[src/rtl/frame_luma_stat.sv]
// Per-frame luma statistics: converts active RGB pixels to luma and accumulates count/sum/min/max.
// At each vs rising edge the frame is snapshotted and the mean is produced by a serial restoring divider.
module frame_luma_stat #(
    parameter int PIXEL_WIDTH = 8,
    parameter int CNT_WIDTH   = 24
) (
    input  logic                     clk,
    input  logic                     rst_n,
    input  logic [PIXEL_WIDTH*3-1:0] di_i,
    input  logic                     de_i,
    input  logic                     hs_i,
    input  logic                     vs_i,
    output logic [PIXEL_WIDTH-1:0]   mean_o,
    output logic [PIXEL_WIDTH-1:0]   min_o,
    output logic [PIXEL_WIDTH-1:0]   max_o,
    output logic [CNT_WIDTH-1:0]     cnt_o,
    output logic                     ovf_o,
    output logic                     stat_vld_o,
    output logic                     busy_o,
    output logic                     skip_o
);
    localparam int PW    = PIXEL_WIDTH;
    localparam int CW    = CNT_WIDTH;
    localparam int SUM_W = PW + CW;
    localparam int PRW   = PW + 8;
    localparam int YSW   = PW + 10;
    localparam int STW   = $clog2(SUM_W + 1);

    typedef enum logic [1:0] {
        S_IDLE = 2'd0,
        S_DIV  = 2'd1,
        S_DONE = 2'd2
    } state_t;

    // Pipeline registers: S0 input capture, S1 products, S2 luma
    logic [PW*3-1:0] s0_di_q;
    logic            s0_de_q, s0_mk_q, vs_prev_q;
    logic [PRW-1:0]  s1_pr_q, s1_pg_q, s1_pb_q;
    logic            s1_de_q, s1_mk_q;
    logic [PW-1:0]   s2_y_q;
    logic            s2_de_q, s2_mk_q;
    logic [YSW-1:0]  ysum_d;
    logic [PW-1:0]   y_d;

    // Accumulators, snapshot and divider state
    logic [CW-1:0]    acc_cnt_q, acc_cnt_d;
    logic [SUM_W-1:0] acc_sum_q, acc_sum_d;
    logic [PW-1:0]    acc_min_q, acc_min_d, acc_max_q, acc_max_d;
    logic             acc_ovf_q, acc_ovf_d;
    logic [CW-1:0]    snap_cnt_q;
    logic [SUM_W-1:0] snap_sum_q;
    logic [PW-1:0]    snap_min_q, snap_max_q;
    logic             snap_ovf_q, snap_vld_q, skip_q;
    state_t           state_q, state_d;
    logic [STW-1:0]   step_q;
    logic [SUM_W-1:0] dvd_q, dvd_d;
    logic [CW-1:0]    rem_q;
    logic [CW:0]      rem_sh, rem_d;
    logic             rem_ge, last_step;
    logic [PW-1:0]    mean_q, min_q, max_q;
    logic [CW-1:0]    cnt_q;
    logic             ovf_q;

    // hs_i carries nothing the statistics need; the tautology keeps the port consumed
    always_ff @(posedge clk) begin
        if (!rst_n) begin
            s0_di_q   <= '0;
            s0_de_q   <= 1'b0;
            s0_mk_q   <= 1'b0;
            vs_prev_q <= 1'b1;
            s1_pr_q   <= '0;
            s1_pg_q   <= '0;
            s1_pb_q   <= '0;
            s1_de_q   <= 1'b0;
            s1_mk_q   <= 1'b0;
            s2_y_q    <= '0;
            s2_de_q   <= 1'b0;
            s2_mk_q   <= 1'b0;
        end else begin
            s0_di_q   <= di_i;
            s0_de_q   <= de_i & (hs_i | ~hs_i);
            s0_mk_q   <= vs_i & ~vs_prev_q;
            vs_prev_q <= vs_i;
            s1_pr_q   <= PRW'(s0_di_q[PW*0 +: PW]) * PRW'(77);
            s1_pg_q   <= PRW'(s0_di_q[PW*1 +: PW]) * PRW'(150);
            s1_pb_q   <= PRW'(s0_di_q[PW*2 +: PW]) * PRW'(29);
            s1_de_q   <= s0_de_q;
            s1_mk_q   <= s0_mk_q;
            s2_y_q    <= y_d;
            s2_de_q   <= s1_de_q;
            s2_mk_q   <= s1_mk_q;
        end
    end

    always_comb begin
        ysum_d = YSW'(s1_pr_q) + YSW'(s1_pg_q) + YSW'(s1_pb_q) + YSW'(128);
        y_d    = PW'(ysum_d >> 8);
    end

    // Next accumulator values include the S3 pixel, so a closing frame keeps its last pixel
    always_comb begin
        acc_cnt_d = acc_cnt_q;
        acc_sum_d = acc_sum_q;
        acc_min_d = acc_min_q;
        acc_max_d = acc_max_q;
        acc_ovf_d = acc_ovf_q;
        if (s2_de_q) begin
            if (&acc_cnt_q) begin
                acc_ovf_d = 1'b1;
            end else begin
                acc_cnt_d = acc_cnt_q + CW'(1);
                acc_sum_d = acc_sum_q + SUM_W'(s2_y_q);
            end
            if (s2_y_q < acc_min_q) acc_min_d = s2_y_q;
            if (s2_y_q > acc_max_q) acc_max_d = s2_y_q;
        end
    end

    always_ff @(posedge clk) begin
        if (!rst_n) begin
            acc_cnt_q  <= '0;
            acc_sum_q  <= '0;
            acc_min_q  <= '1;
            acc_max_q  <= '0;
            acc_ovf_q  <= 1'b0;
            snap_cnt_q <= '0;
            snap_sum_q <= '0;
            snap_min_q <= '0;
            snap_max_q <= '0;
            snap_ovf_q <= 1'b0;
            snap_vld_q <= 1'b0;
            skip_q     <= 1'b0;
        end else begin
            snap_vld_q <= 1'b0;
            skip_q     <= 1'b0;
            if (s2_mk_q) begin
                acc_cnt_q <= '0;
                acc_sum_q <= '0;
                acc_min_q <= '1;
                acc_max_q <= '0;
                acc_ovf_q <= 1'b0;
                // Snapshot operands must stay stable while the divider reads them
                if (state_q != S_DIV) begin
                    snap_cnt_q <= acc_cnt_d;
                    snap_sum_q <= acc_sum_d;
                    snap_min_q <= acc_min_d;
                    snap_max_q <= acc_max_d;
                    snap_ovf_q <= acc_ovf_d;
                    snap_vld_q <= 1'b1;
                end else begin
                    skip_q <= 1'b1;
                end
            end else begin
                acc_cnt_q <= acc_cnt_d;
                acc_sum_q <= acc_sum_d;
                acc_min_q <= acc_min_d;
                acc_max_q <= acc_max_d;
                acc_ovf_q <= acc_ovf_d;
            end
        end
    end

    // Restoring division: dvd_q shifts the dividend out and the quotient in
    always_comb begin
        rem_sh    = {rem_q, dvd_q[SUM_W-1]};
        rem_ge    = rem_sh >= {1'b0, snap_cnt_q};
        rem_d     = rem_ge ? (rem_sh - {1'b0, snap_cnt_q}) : rem_sh;
        dvd_d     = {dvd_q[SUM_W-2:0], rem_ge};
        last_step = (step_q == STW'(SUM_W - 1));
    end

    always_comb begin
        state_d = state_q;
        case (state_q)
            S_IDLE:  if (snap_vld_q) state_d = S_DIV;
            S_DIV:   if (last_step) state_d = S_DONE;
            S_DONE:  state_d = S_IDLE;
            default: state_d = S_IDLE;
        endcase
    end

    always_ff @(posedge clk) begin
        if (!rst_n) begin
            state_q <= S_IDLE;
            step_q  <= '0;
            dvd_q   <= '0;
            rem_q   <= '0;
            mean_q  <= '0;
            min_q   <= '0;
            max_q   <= '0;
            cnt_q   <= '0;
            ovf_q   <= 1'b0;
        end else begin
            state_q <= state_d;
            if (state_q == S_IDLE && snap_vld_q) begin
                dvd_q  <= snap_sum_q;
                rem_q  <= '0;
                step_q <= '0;
            end
            if (state_q == S_DIV) begin
                dvd_q  <= dvd_d;
                rem_q  <= CW'(rem_d);
                step_q <= step_q + STW'(1);
                if (last_step) begin
                    // An empty frame would divide by zero and leave min at all-ones
                    mean_q <= (snap_cnt_q == '0) ? '0 : dvd_d[PW-1:0];
                    min_q  <= (snap_cnt_q == '0) ? '0 : snap_min_q;
                    max_q  <= snap_max_q;
                    cnt_q  <= snap_cnt_q;
                    ovf_q  <= snap_ovf_q;
                end
            end
        end
    end

    assign mean_o     = mean_q;
    assign min_o      = min_q;
    assign max_o      = max_q;
    assign cnt_o      = cnt_q;
    assign ovf_o      = ovf_q;
    assign stat_vld_o = (state_q == S_DONE);
    assign busy_o     = (state_q == S_DIV);
    assign skip_o     = skip_q;
endmodule
[config.mk]
export PLATFORM = ihp-sg13g2
export DESIGN_NAME = frame_luma_stat
export DESIGN_NICKNAME = d
export VERILOG_FILES = /design/src/rtl/frame_luma_stat.sv
export SDC_FILE = /design/constraint.sdc
export NUM_CORES = 1
export LEC_CHECK = 0
export ABC_AREA = 1
export ABC_CLOCK_PERIOD_IN_PS = 3300
export BUFFER_PORTS_ARGS = -buffer_cell sg13g2_buf_2
export CAP_MARGIN = 10
export CORE_MARGIN = 20
export CORE_UTILIZATION = 40
export DETAILED_ROUTE_END_ITERATION = 12
export GPL_TIMING_DRIVEN = 0
export MAX_ROUTING_LAYER = Metal4
export PLACE_DENSITY = 0.64
export SLEW_MARGIN = 10
export SYNTH_ARGS = -nofsm -noshare
export SYNTH_HDL_FRONTEND = slang
export SYNTH_SLANG_ARGS = --single-unit
[constraint.sdc]
create_clock -name clk -period 3.3 [get_ports clk]
set_clock_uncertainty 0.15 [all_clocks]
set_input_delay 0.66 -clock clk [delete_from_list [all_inputs] [get_ports clk]]
set_output_delay 0.66 -clock clk [all_outputs]
set_load 0.005 [all_outputs]
==> Yosys cells after proc, flatten, opt, wreduce, memory -nomap -nowiden <==
Index checks and enable logic that the tools add are counted.
{ "totals": {"output_inout_bits": 52, "ff_bits": 348, "wordCells": 92, "in_bits": 29} }
{ "op_classes": {"reduce_logical": 10, "magnitude_cmp": 3, "eq_ne": 6, "multipliers": 3, "add_sub_neg": 7, "mux": 24, "bitwise": 3} }
{ "op_table": {"columns": ["cell", "count"], "rows": [
  ["two-way mux 32 bit", 4],
  ["two-way mux 24 bit", 5],
  ["two-way mux 8 bit", 6],
  ["adder 16 bit", 2],
  ["adder 32 x 8 -> 32 bit", 1],
  ["multiplier 8 x 7 -> 15 bit, second input constant", 2],
  [">= comparator 25 x 24 -> 1 bit", 1],
  ["adder 24 x 1 -> 24 bit, second input constant", 1],
  ["zero test 24 bit", 1],
  ["AND reduction 24 bit", 1],
  ["subtractor 24 bit", 1],
  ["adder 16 x 8 -> 16 bit, second input constant", 1],
  ["multiplier 8 x 5 -> 13 bit, second input constant", 1],
  ["two-way mux 6 bit", 2],
  ["greater-than comparator 8 bit", 1],
  ["less-than comparator 8 bit", 1],
  ["AND reduction 2 bit", 4],
  ["adder 6 x 1 -> 6 bit, second input constant", 1],
  ["equality test 6 x 5 -> 1 bit, second input constant", 1],
  ["two-way mux 1 bit", 4],
  ["two-way mux 2 bit", 2],
  ["inequality test 2 x 1 -> 1 bit, second input constant", 2],
  ["one-hot mux 2 bit (2 select lines)", 1],
  ["equality test 2 x 1 -> 1 bit, second input constant", 1],
  ["8 further kinds", 9]
]} }

==> Depth between registers and ports, before layout <==
Gate-level depths: netlist of the first run.
{ "depth": {"word_depth": 4, "mapped_depth": 32, "depth_no_buf": 31} }

==> Worst setup path after synthesis of the first run <==
Ideal clock, no wire load.
{ "synth_timing": {"kind": "reg2reg", "from": "register acc_sum_q[0]", "to": "register acc_sum_q[29]", "path_buffers": 2, "setup_slack_ps": 725, "setup_ps": 117, "period_less_slack_ps": 2575, "arrival_ps": 2308, "stages_incl_launch_ff": 28, "t_required_ps": 3033, "cell_sequence": "dfrbpq_1 -> nand2_2 -> o21ai_1 -> nand2_1 -> nand2_2 -> inv_2 -> a21oi_2 -> inv_2 -> a21o_1 -> a21oi_2 -> nand2_2 -> nand2_2 -> nor2b_1 -> nor2_2 -> nand3_1 -> buf_4 -> nor3_2 -> nand3b_1 -> nor2_2 -> nand2_2 -> nor2_2 -> nand2b_2 -> buf_4 -> nor3_2 -> inv_2 -> nor2_2 -> xor2_1 -> and2_1"} }
{ "synth_between": {"elab_chain_cells": 3} }
{ "synth_rtl": {"columns": ["element", "line_no", "rtl"], "rows": [
  ["from (decl)", "47", "logic [SUM_W-1:0] acc_sum_q, acc_sum_d;"],
  ["from (signal assigned)", "155", "acc_sum_q <= acc_sum_d;"],
  ["adder 32 x 8 -> 32 bit", "112", "acc_sum_d = acc_sum_q + SUM_W'(s2_y_q);"],
  ["two-way mux 32 bit", "108", "if (&acc_cnt_q) begin"],
  ["two-way mux 32 bit", "107", "if (s2_de_q) begin"]
]} }
No other way between the ends.
A chain may end at the register's enable or synchronous reset.

==> Worst setup path after layout of the first run <==
{ "layout_timing": {"from": "register s2_y_q[0]", "to": "register snap_sum_q[29]"} }
{ "layout_between": {"elab_chain_cells": 3} }
{ "layout_rtl": {"columns": ["element", "line_no", "rtl"], "rows": [
  ["from (decl)", "40", "logic [PW-1:0] s2_y_q;"],
  ["from (signal assigned)", "89", "s2_y_q <= y_d;"],
  ["adder 32 x 8 -> 32 bit", "112", null],
  ["two-way mux 32 bit", "108", null],
  ["two-way mux 32 bit", "107", null],
  ["to (signal assigned)", "145", "snap_sum_q <= acc_sum_d;"],
  ["to (decl)", "51", "logic [SUM_W-1:0] snap_sum_q;"]
]} }
No other way between the ends.

==> results of run 1 <==
## power groups by stage
stage / Combinational [mW] / Sequential (mW) / Clock (mW)
6_report: 1.12 / 5.86 / 3.79
5_1_grt: 1.26 / 5.86 / 3.99
4_1_cts: 1.11 / 5.86 / 3.84
3_5_place_dp: 1.10 / 5.90 / 0
3_3_place_gp: 1.04 / 5.90 / 0
2_1_floorplan: 0.852 / 5.88 / 0
## routing by layer
| metal | wire (um) | track usage | up-vias |
|---|---|---|---|
| Metal1 | - | - | 8716 |
| Metal4 | 1640 | 0.00198 | 0 |
| Metal5 | 0 | - | - |
| Metal3 | 28500 | 0.125 | 241 |
| Metal2 | 36500 | 0.193 | 7064 |
## repair_timing
| action | CTS | global route |
|---|---|---|
| pin swaps | 0 | 3 |
| endpoints found under the setup margin | 14 | 31 |
| setup buffers | 0 | 4 |
| resized for setup | 3 | 12 |
## cells by family (layout without fill, tap and decap cells)
logic type / after synthesis / count (layout) / share of synthesized area
and+or+nand+nor: 894 / 894 / 0.206
AOI/OAI and AO/OA: 545 / 545 / 0.151
buffers and inverters: 434 / 666 / 0.0815
DFF: 343 / 343 / 0.490
xor gates and xnor gates: 170 / 170 / 0.0719
other: 1 / 343 / 0.000212
## critical path, delay by kind of cell, from the launching register on
family                 cells  cell delay [ps]
buffers and inverters      6              410
AO/OA/AOI/OAI              4              490
AND/OR/NAND/NOR           18             1500
XOR/XNOR                   1              130
flip-flops                 1              250
## layout make-up
class,instances,area (um^2),area share
Buffer,137,1170,0.0286
Sequential cell,343,16800,0.411
Inverter,297,1630,0.0399
Timing Repair Buffer,174,1450,0.0354
Tie cell,343,2490,0.0610
Multi-Input combinational cell,1609,14700,0.360
Clock buffer,57,2590,0.0633
Clock inverter,1,5.44,0.000133
## final timing paths
kind,startpoint,endpoint,slack [ps],cells after the start
max,s2_y_q[0]$_SDFF_PN0_,snap_sum_q[29]$_SDFFE_PN0P_,270,29
min,vs_prev_q$_SDFF_PN1_,s0_mk_q$_SDFF_PN0_,80,1
max reg2reg,s2_y_q[0]$_SDFF_PN0_,snap_sum_q[29]$_SDFFE_PN0P_,270,29
min reg2reg,vs_prev_q$_SDFF_PN1_,s0_mk_q$_SDFF_PN0_,80,1
## per-stage QoR
stage	setup WS, ps	power (mW)	area (um^2)	instances
after floorplan	725	6.73	36800	2729
after global placement	252	6.95	37500	2807
after detailed placement	-195	7.00	38200	2899
after CTS	3.74	10.8	40800	2957
after global routing	5.46	11.1	40800	2961
final	269	10.8	40800	2961
## sequential cells by signal, summed over array words and instances, names as in the netlist, 13 cells and up
name	cells
s1_pb_q	13
s1_pg_q	15
snap_sum_q	32
s0_di_q	24
acc_cnt_q	24
acc_sum_q	32
cnt_o	24
s1_pr_q	15
dvd_q	32
rem_q	24
snap_cnt_q	24
## cells in the final DEF, fill, tap and decap left out, drive strengths merged
cell,n
a21o,10
a21oi,216
a221oi,3
a22oi,95
and2,21
and3,4
buf,368
dfrbpq,343
inv,298
nand2,375
nand2b,76
nand3,33
nand3b,3
nand4,10
nor2,277
nor2b,54
nor3,28
nor4,7
o21ai,221
or2,6
tiehi,343
xnor2,116
xor2,54
==> out/results.md, run 1 <==
* final setup TNS: 0 ps
* data arrival time of the critical path: 3030 ps
* share of the clock period used by the worst path after layout: 0.919
* Power Dens Cells: 264 nW/um^2
* via count of the routed design: 16021
* endpoints failing setup: 0
* total die area: 111000 um^2
* Die Span Y: 333 um
* Clk network pwr share: 0.352
* setup repair after global routing missed its margin: false
* detailed placement HPWL: 53100 um
* data required time of the worst path: 3300 ps
* IR Drop Worst-Case VDD: 23.3 mV
* number of slew-limit violations in the final report: 0
* maximum count of clock buffers along a single path: 3
* Combinational Power Share: 0.104
* Yosys reg bits: 343
* routed wirelength normalized by instance count: 22.5 um
* Distinct cells, synth: 32
* worst hold slack: 83.7 ps
* Sequential Power Share: 0.544
* Ant. Diodes: 0
* Starting DRT DRC Count: 585
* CTS tree: built
* row cnt: 76
* Total Routing Usage GR: 0.108
* Max-slew headroom: 0.848
* CTS H-tree lvls: 3
* antenna violations before repair: 0
* count of endpoints failing hold in the final timing report: 0
* via count of the first global-routing pass: 16234
* commonest cells in the synthesized netlist: 369 x nand2_1, 343 x dfrbpq_1, 291 x inv_1
* pin slew with the least headroom to its limit: 382 ps
* wire length of the first global-routing pass: 105000 um
* final-stage net count: 2986
* post-synth top area cell: dfrbpq_1
* minimum clock period: 3030 ps
* worst setup path category: reg -> reg
* core area: 84000 um^2
* detailed-route wire length: 66700 um
* leading post-synthesis cells by cell area: dfrbpq_1 49%, nand2_1 7.8%, o21ai_1 5.8%
* Int Power: 8.74 mW
* number of remaining DRC errors: 0
* cell with the most instances after synthesis: nand2_1
* Remaining Overflow, GRT: 0
* class of the worst hold path: reg -> reg
* initial cell density of the core: 0.408
* mean post-synth cell area: 14.4 um^2
* Inserted Clock Buffers: 52
* Post-Syn Area: 34300 um^2
* buffer cell driving the clock tree root: buf_16
* leakage power of the design: 2890 nW
* share of the yosys chip area belonging to registers: 0.490
* number of maximum-capacitance violations: 0
* count of yosys warnings during synthesis: 1
* most used flip-flop cell after synthesis: dfrbpq_1
* net switching share of the total power: 0.188
* master of the slowest instance on the critical path: dfrbpq_1
* startpoint types: register
* detail-routed via count per cell: 5.41
* number of clock sinks: 343
* maximum achievable frequency: 330 MHz
* Top cell by count, worst path: nand2_2
* max-fanout violation count: 0
* cells after synthesis: 2387
* hold buffer count at CTS: 0
* largest net degree at the start of global routing: 9
* clock-pin transition on the worst setup and hold timing paths: 20 ps
* slowest stage delay, CP: 250 ps
* type of element capturing the critical path: register
* Die X: 333 um
* run status: finished, final reports clean
* top-level I/O count: 81
* placer congestion estimate: 0.588
* Well Taps: 0
* area growth from synthesis to layout: 19.1%
* # port buffers: 78
* post-route core utilization: 0.486
* count of antenna-violating nets left after detailed routing: 0
* area share of the largest cell type after synthesis: 0.490
* share of post-route cells with drive strength above 1: 0.0645
* layout filler cell count: 4929
* clock latency on the worst-skew pair: 280 ps
* total iterations of the first detailed-routing run: 5
* net load switching power: 2.02 mW
* critical path peak fanout: 6
No activity file was read; power rests on OpenSTA's default activity.
==> inputs of run 2 (changes only) <==
--- a/config.mk
+++ b/config.mk
@@ -10,11 +10,11 @@
 export BUFFER_PORTS_ARGS = -buffer_cell sg13g2_buf_2
 export CAP_MARGIN = 10
 export CORE_MARGIN = 20
-export CORE_UTILIZATION = 40
+export CORE_UTILIZATION = 60
 export DETAILED_ROUTE_END_ITERATION = 12
 export GPL_TIMING_DRIVEN = 0
 export MAX_ROUTING_LAYER = Metal4
-export PLACE_DENSITY = 0.64
+export PLACE_DENSITY = 0.88
 export SLEW_MARGIN = 10
 export SYNTH_ARGS = -nofsm -noshare
 export SYNTH_HDL_FRONTEND = slang
==> out/results.md, run 2 (same netlist as run 1, synthesis figures left out) <==
* run status: finished, final reports clean
* Total Routing Usage GR: 0.157, +0.0485
* initial cell density of the core: 0.614, +0.205
* clock latency on the worst-skew pair: 330 ps, +50 ps
* data required time of the worst path: 3340 ps, +40 ps
* Power Dens Cells: 259 nW/um^2, -1.9%
* most common cell after layout, fill and taps aside: nand2_1
* number of clock sinks: 343, unchanged
* number of remaining DRC errors: 0, unchanged
* buffer cell driving the clock tree root: buf_8
* combined area of the multi-input logic cells: 14700 um^2, about the same
* area growth from synthesis to layout: 18.5%
* maximum count of clock buffers along a single path: 3, unchanged
* startpoint types: register
* CTS tree: built
* row cnt: 62, -18%
* total power draw: 10.5 mW, -2.3%
* type of element capturing the critical path: register
* Die X: 279 um, -16%
* Remaining Overflow, GRT: 0, unchanged
* worst setup path category: reg -> reg
* WL Metal3: 26200 um, -8.0%
* count of endpoints failing hold in the final timing report: 0, unchanged
* minimum clock period: 3060 ps, +27.3 ps
* final-stage net count: 2987, +0.033%
* hold buffer count at CTS: 0, unchanged
* sequential cell area: 16800 um^2, about the same
* critical path peak fanout: 5, -1
* leakage power of the design: 1200 nW, -58%
* detailed placement HPWL: 52700 um, -0.73%
* endpoints failing setup: 0, unchanged
* master of the slowest instance on the critical path: dfrbpq_1
* Top cell by count, worst path: nand2_2
* data arrival time of the critical path: 3100 ps, +70 ps
* via count of the first global-routing pass: 16516, +1.7%
* Starting DRT DRC Count: 1201, +110%
* via count of the routed design: 16977, +6.0%
* placer congestion estimate: 0.608, +3.3%
* final setup TNS: 0 ps, unchanged
* share of post-route cells with drive strength above 1: 0.0645, about the same
* CTS H-tree lvls: 3, unchanged
* IR Drop Worst-Case VDD: 9.82 mV, -58%
* most used cells in the layout excluding fill and tap cells: 366 x nand2_1, 343 x dfrbpq_1, 343 x tiehi
* max-fanout violation count: 0, unchanged
* total die area: 77900 um^2, -30%
* Regs by FF count: acc_sum_q x32, dvd_q x32, snap_sum_q x32
* number of slew-limit violations in the final report: 0, unchanged
* worst setup slack for register-to-register paths: 240 ps, -30 ps
* Well Taps: 0, unchanged
* Metal4 wire len: 5420 um, +230%
* count of antenna-violating nets left after detailed routing: 0, unchanged
* clock-pin transition on the worst setup and hold timing paths: 30 ps, about the same
* top-level I/O count: 81, unchanged
* slowest stage delay, CP: 230 ps, -20 ps
* detailed-route wire length: 67900 um, +1.8%
* layout filler cell count: 2477, -50%
* share of the clock period used by the worst path after layout: 0.927, +0.00826
* antenna violations before repair: 1, +1
* number of standard cells in the final layout excluding fillers: 2962, +0.034%
* placed insts: 2899, unchanged
* post-route core utilization: 0.727, +0.241
* detail-routed via count per cell: 5.73, +5.9%
* number of maximum-capacitance violations: 0, unchanged
* wire length the detailed router placed on Metal2: 36300 um, -0.80%
* wire length of the first global-routing pass: 107000 um, +2.2%
* core area: 55900 um^2, -33%
* routed wirelength normalized by instance count: 22.9 um, +1.8%
* # port buffers: 78, unchanged
* class of the worst hold path: reg -> reg
* largest net degree at the start of global routing: 9, unchanged
* Ant. Diodes: 0, unchanged
* total iterations of the first detailed-routing run: 5, unchanged
* Die Span Y: 279 um, -16%
* Inserted Clock Buffers: 52, unchanged
* Max-slew headroom: 0.865, +0.0178
* maximum achievable frequency: 327 MHz, -0.89%
* pin slew with the least headroom to its limit: 338 ps, -44.6 ps
## run 2: path summary, 6_finish.rpt
check	startpoint	endpoint	depth (start not counted)
worst max-delay path	s2_y_q[0]$_SDFF_PN0_	snap_sum_q[29]$_SDFFE_PN0P_	29
worst min-delay path	vs_prev_q$_SDFF_PN1_	s0_mk_q$_SDFF_PN0_	1
worst max register to register	s2_y_q[0]$_SDFF_PN0_	snap_sum_q[29]$_SDFFE_PN0P_	29
worst min register to register	vs_prev_q$_SDFF_PN1_	s0_mk_q$_SDFF_PN0_	1
## run 2: layout make-up
cell class | instances | area share
Buffer | 137 | 0.0287
Tie cell | 343 | 0.0612
Clock buffer | 57 | 0.0588
Timing Repair Buffer | 175 | 0.0355
Inverter | 297 | 0.0401
Clock inverter | 1 | 0.000134
Multi-Input combinational cell | 1609 | 0.362
Sequential cell | 343 | 0.413
## run 2: where the power goes
| group | total, mW | internal [mW] | switching, mW |
|---|---|---|---|
| Clock | 3.51 | 2.30 | 1.21 |
| Combinational | 1.15 | 0.438 | 0.714 |
| Sequential | 5.85 | 5.80 | 0.0566 |
| Total | 10.5 | 8.54 | 1.98 |
## run 2: routing by layer
metal / up-vias / global-route usage / share of wire
Metal4: 0 / 0.00841 / 0.080
Metal5: - / - / 0
Metal3: 755 / 0.161 / 0.39
Metal2: 7514 / 0.299 / 0.53
Metal1: 8708 / - / -
## run 2: timing repair
action	4_1_cts	5_1_grt
cloned	0	0
endpoints found under the setup margin	14	29
setup buffers	0	5
pin swaps	0	3
resized for setup	3	13
## run 2: worst max-delay path, delay by kind of cell, from the launching register on
family          cells  cell delay [ps]
simple gates       18             1520
compound gates      4              460
buf+inv             6              400
flops               1              230
xor+xnor            1              150
## run 2: through the flow
| stage | hold WS, ps | instance area, um^2 | setup slack [ps] |
|---|---|---|---|
| 2_1_floorplan | 72.7 | 36800 | 725 |
| 6_report | 97.1 | 40600 | 241 |
| 3_3_place_gp | 76.4 | 37500 | 330 |
| 5_1_grt | 110 | 40600 | -25.2 |
| 4_1_cts | 99.4 | 40600 | 44.5 |
| 3_5_place_dp | 91.0 | 38200 | -109 |
==> inputs of run 3 (changes only) <==
--- a/config.mk
+++ b/config.mk
@@ -15,6 +15,9 @@
 export GPL_TIMING_DRIVEN = 0
 export MAX_ROUTING_LAYER = Metal4
 export PLACE_DENSITY = 0.88
+export RECOVER_POWER = 100
+export REMOVE_ABC_BUFFERS = 1
+export SKIP_CTS_REPAIR_TIMING = 1
 export SLEW_MARGIN = 10
 export SYNTH_ARGS = -nofsm -noshare
 export SYNTH_HDL_FRONTEND = slang
==> out/results.md, run 3 (same netlist as run 1, synthesis figures left out) <==
* CP cell instances: buf_2 -> buf_1 -> buf_1 -> buf_1 -> inv_2 -> buf_1 -> buf_2 -> buf_2 -> buf_2 -> nor2_1 -> inv_1 -> buf_1 -> buf_1 -> buf_1 -> buf_1 -> a22oi_1
* placed cell area: 37400 um^2, -2.0%
* wire length of the first global-routing pass: 103000 um, -3.9%
* Ant. Diodes: 0, unchanged
* Top cell by count, worst path: buf_1
* via count of the first global-routing pass: 15888, -3.8%
* most used cells in the layout excluding fill and tap cells: 367 x nand2_1, 343 x dfrbpq_1, 343 x tiehi
* detail-routed via count per cell: 5.85, +2.1%
* total die area: 77900 um^2, unchanged
* pin slew with the least headroom to its limit: 404 ps, +66.5 ps
* worst hold slack: 92.4 ps, -4.69 ps
* count of antenna-violating nets left after detailed routing: 0, unchanged
* number of maximum-capacitance violations: 0, unchanged
* Inserted Clock Buffers: 52, unchanged
* maximum count of clock buffers along a single path: 3, unchanged
* total iterations of the first detailed-routing run: 5, unchanged
* post-route core utilization: 0.712, -0.0152
* row cnt: 62, unchanged
* clock latency on the worst-skew pair: 320 ps, about the same
* leakage power of the design: 1250 nW, +4.0%
* Die Span Y: 279 um, unchanged
* largest net degree at the start of global routing: 9, unchanged
* number of clock sinks: 343, unchanged
* data required time of the worst path: 3340 ps, about the same
* Die X: 279 um, unchanged
* master of the slowest instance on the critical path: buf_1
* class of the worst hold path: reg -> reg
* Sequential Power Share: 0.565, +0.008
* data arrival time of the critical path: 3160 ps, +60 ps
* Final Worst Setup Slack: 178 ps, -63.0 ps
* max-fanout violation count: 0, unchanged
* CTS tree: built
* run status: finished, final reports clean
* Combinational Power Share: 0.098, -0.012
* core area: 55900 um^2, unchanged
* Starting DRT DRC Count: 932, -22%
* worst setup path category: in -> reg
* CP bufs+invs: 14, +8
* buffer cell driving the clock tree root: buf_8
* startpoint types: input port
* Clk network pwr share: 0.337, +0.003
* final-stage net count: 2907, -2.7%
* maximum achievable frequency: 320 MHz, -2.0%
* initial cell density of the core: 0.614, unchanged
* via count of the routed design: 16863, -0.67%
* area of all placed cells without fillers: 39800 um^2, -2.1%
* post-place setup slack: -361 ps, -252 ps
* final setup TNS: 0 ps, unchanged
* area growth from synthesis to layout: 16.0%
* net switching share of the total power: 0.185, -0.00333
* # port buffers: 79, +1.3%
* top-level I/O count: 81, unchanged
* total power draw: 10.4 mW, -0.95%
* detailed-route wire length: 65000 um, -4.3%
* Int Power: 8.49 mW, -0.54%
* Power Dens Cells: 262 nW/um^2, +1.2%
* type of element capturing the critical path: register
* net load switching power: 1.93 mW, -2.7%
* placed insts: 2817, -2.8%
* most common cell after layout, fill and taps aside: nand2_1
* Well Taps: 0, unchanged
* endpoints failing setup: 0, unchanged
* CTS H-tree lvls: 3, unchanged
* count of endpoints failing hold in the final timing report: 0, unchanged
* Regs by FF count: acc_sum_q x32, dvd_q x32, snap_sum_q x32
* layout filler cell count: 2476, -0.040%
* minimum clock period: 3120 ps, +63.0 ps
* number of standard cells in the final layout excluding fillers: 2882, -2.7%
* Remaining Overflow, GRT: 0, unchanged
* critical path's top delay family: buffers and inverters
* share of the clock period used by the worst path after layout: 0.946, +0.0191
* slowest stage delay, CP: 220 ps, about the same
* IR Drop Worst-Case VDD: 4.69 mV, -52%
* number of slew-limit violations in the final report: 0, unchanged
* antenna violations before repair: 0, -1
* detailed placement HPWL: 48900 um, -7.2%
* number of remaining DRC errors: 0, unchanged
* clock-pin transition on the worst setup and hold timing paths: 30 ps, about the same
* placer congestion estimate: 0.601, -1.2%
* Total Routing Usage GR: 0.149, -0.00797
* Max-slew headroom: 0.839, -0.0265
* routed wirelength normalized by instance count: 22.6 um, -1.6%
* critical path peak fanout: 8, +3
* share of post-route cells with drive strength above 1: 0.0434, -0.0211
[run 3: path summary, 6_finish.rpt]
| path | start | depth (start not counted) | end | slack (ps) |
|---|---|---|---|---|
| min | vs_prev_q$_SDFF_PN1_ | 1 | s0_mk_q$_SDFF_PN0_ | 90 |
| max | rst_n | 16 | snap_sum_q[27]$_SDFFE_PN0P_ | 180 |
| min reg2reg | vs_prev_q$_SDFF_PN1_ | 1 | s0_mk_q$_SDFF_PN0_ | 90 |
| max reg2reg | acc_sum_q[0]$_SDFF_PP0_ | 27 | snap_sum_q[31]$_SDFFE_PN0P_ | 200 |
[run 3: routing by layer]
| layer | routed length (um) | part of all wire | GRT usage |
|---|---|---|---|
| Metal2 | 35300 | 0.54 | 0.294 |
| Metal5 | 0 | 0 | - |
| Metal3 | 25000 | 0.38 | 0.147 |
| Metal4 | 4780 | 0.074 | 0.00531 |
[run 3: cell type report]
type / count / area [um^2] / share of cell area
clock buffer: 57 / 2390 / 0.0600
clock inverter: 1 / 5.44 / 0.000137
inverter: 297 / 1630 / 0.0410
timing repair buffer: 232 / 1770 / 0.0445
tie: 343 / 2490 / 0.0625
multi-input combinational: 1609 / 14700 / 0.370
sequential: 343 / 16800 / 0.422
[run 3: power by group through the flow]
stage / combinational (mW) / sequential (mW) / clock [mW]
after floorplan: 0.755 / 5.90 / 0
after global placement: 0.894 / 5.92 / 0
after detailed placement: 0.976 / 5.93 / 0
after CTS: 0.982 / 5.88 / 3.53
after global routing: 1.13 / 5.89 / 3.68
final: 1.02 / 5.88 / 3.51
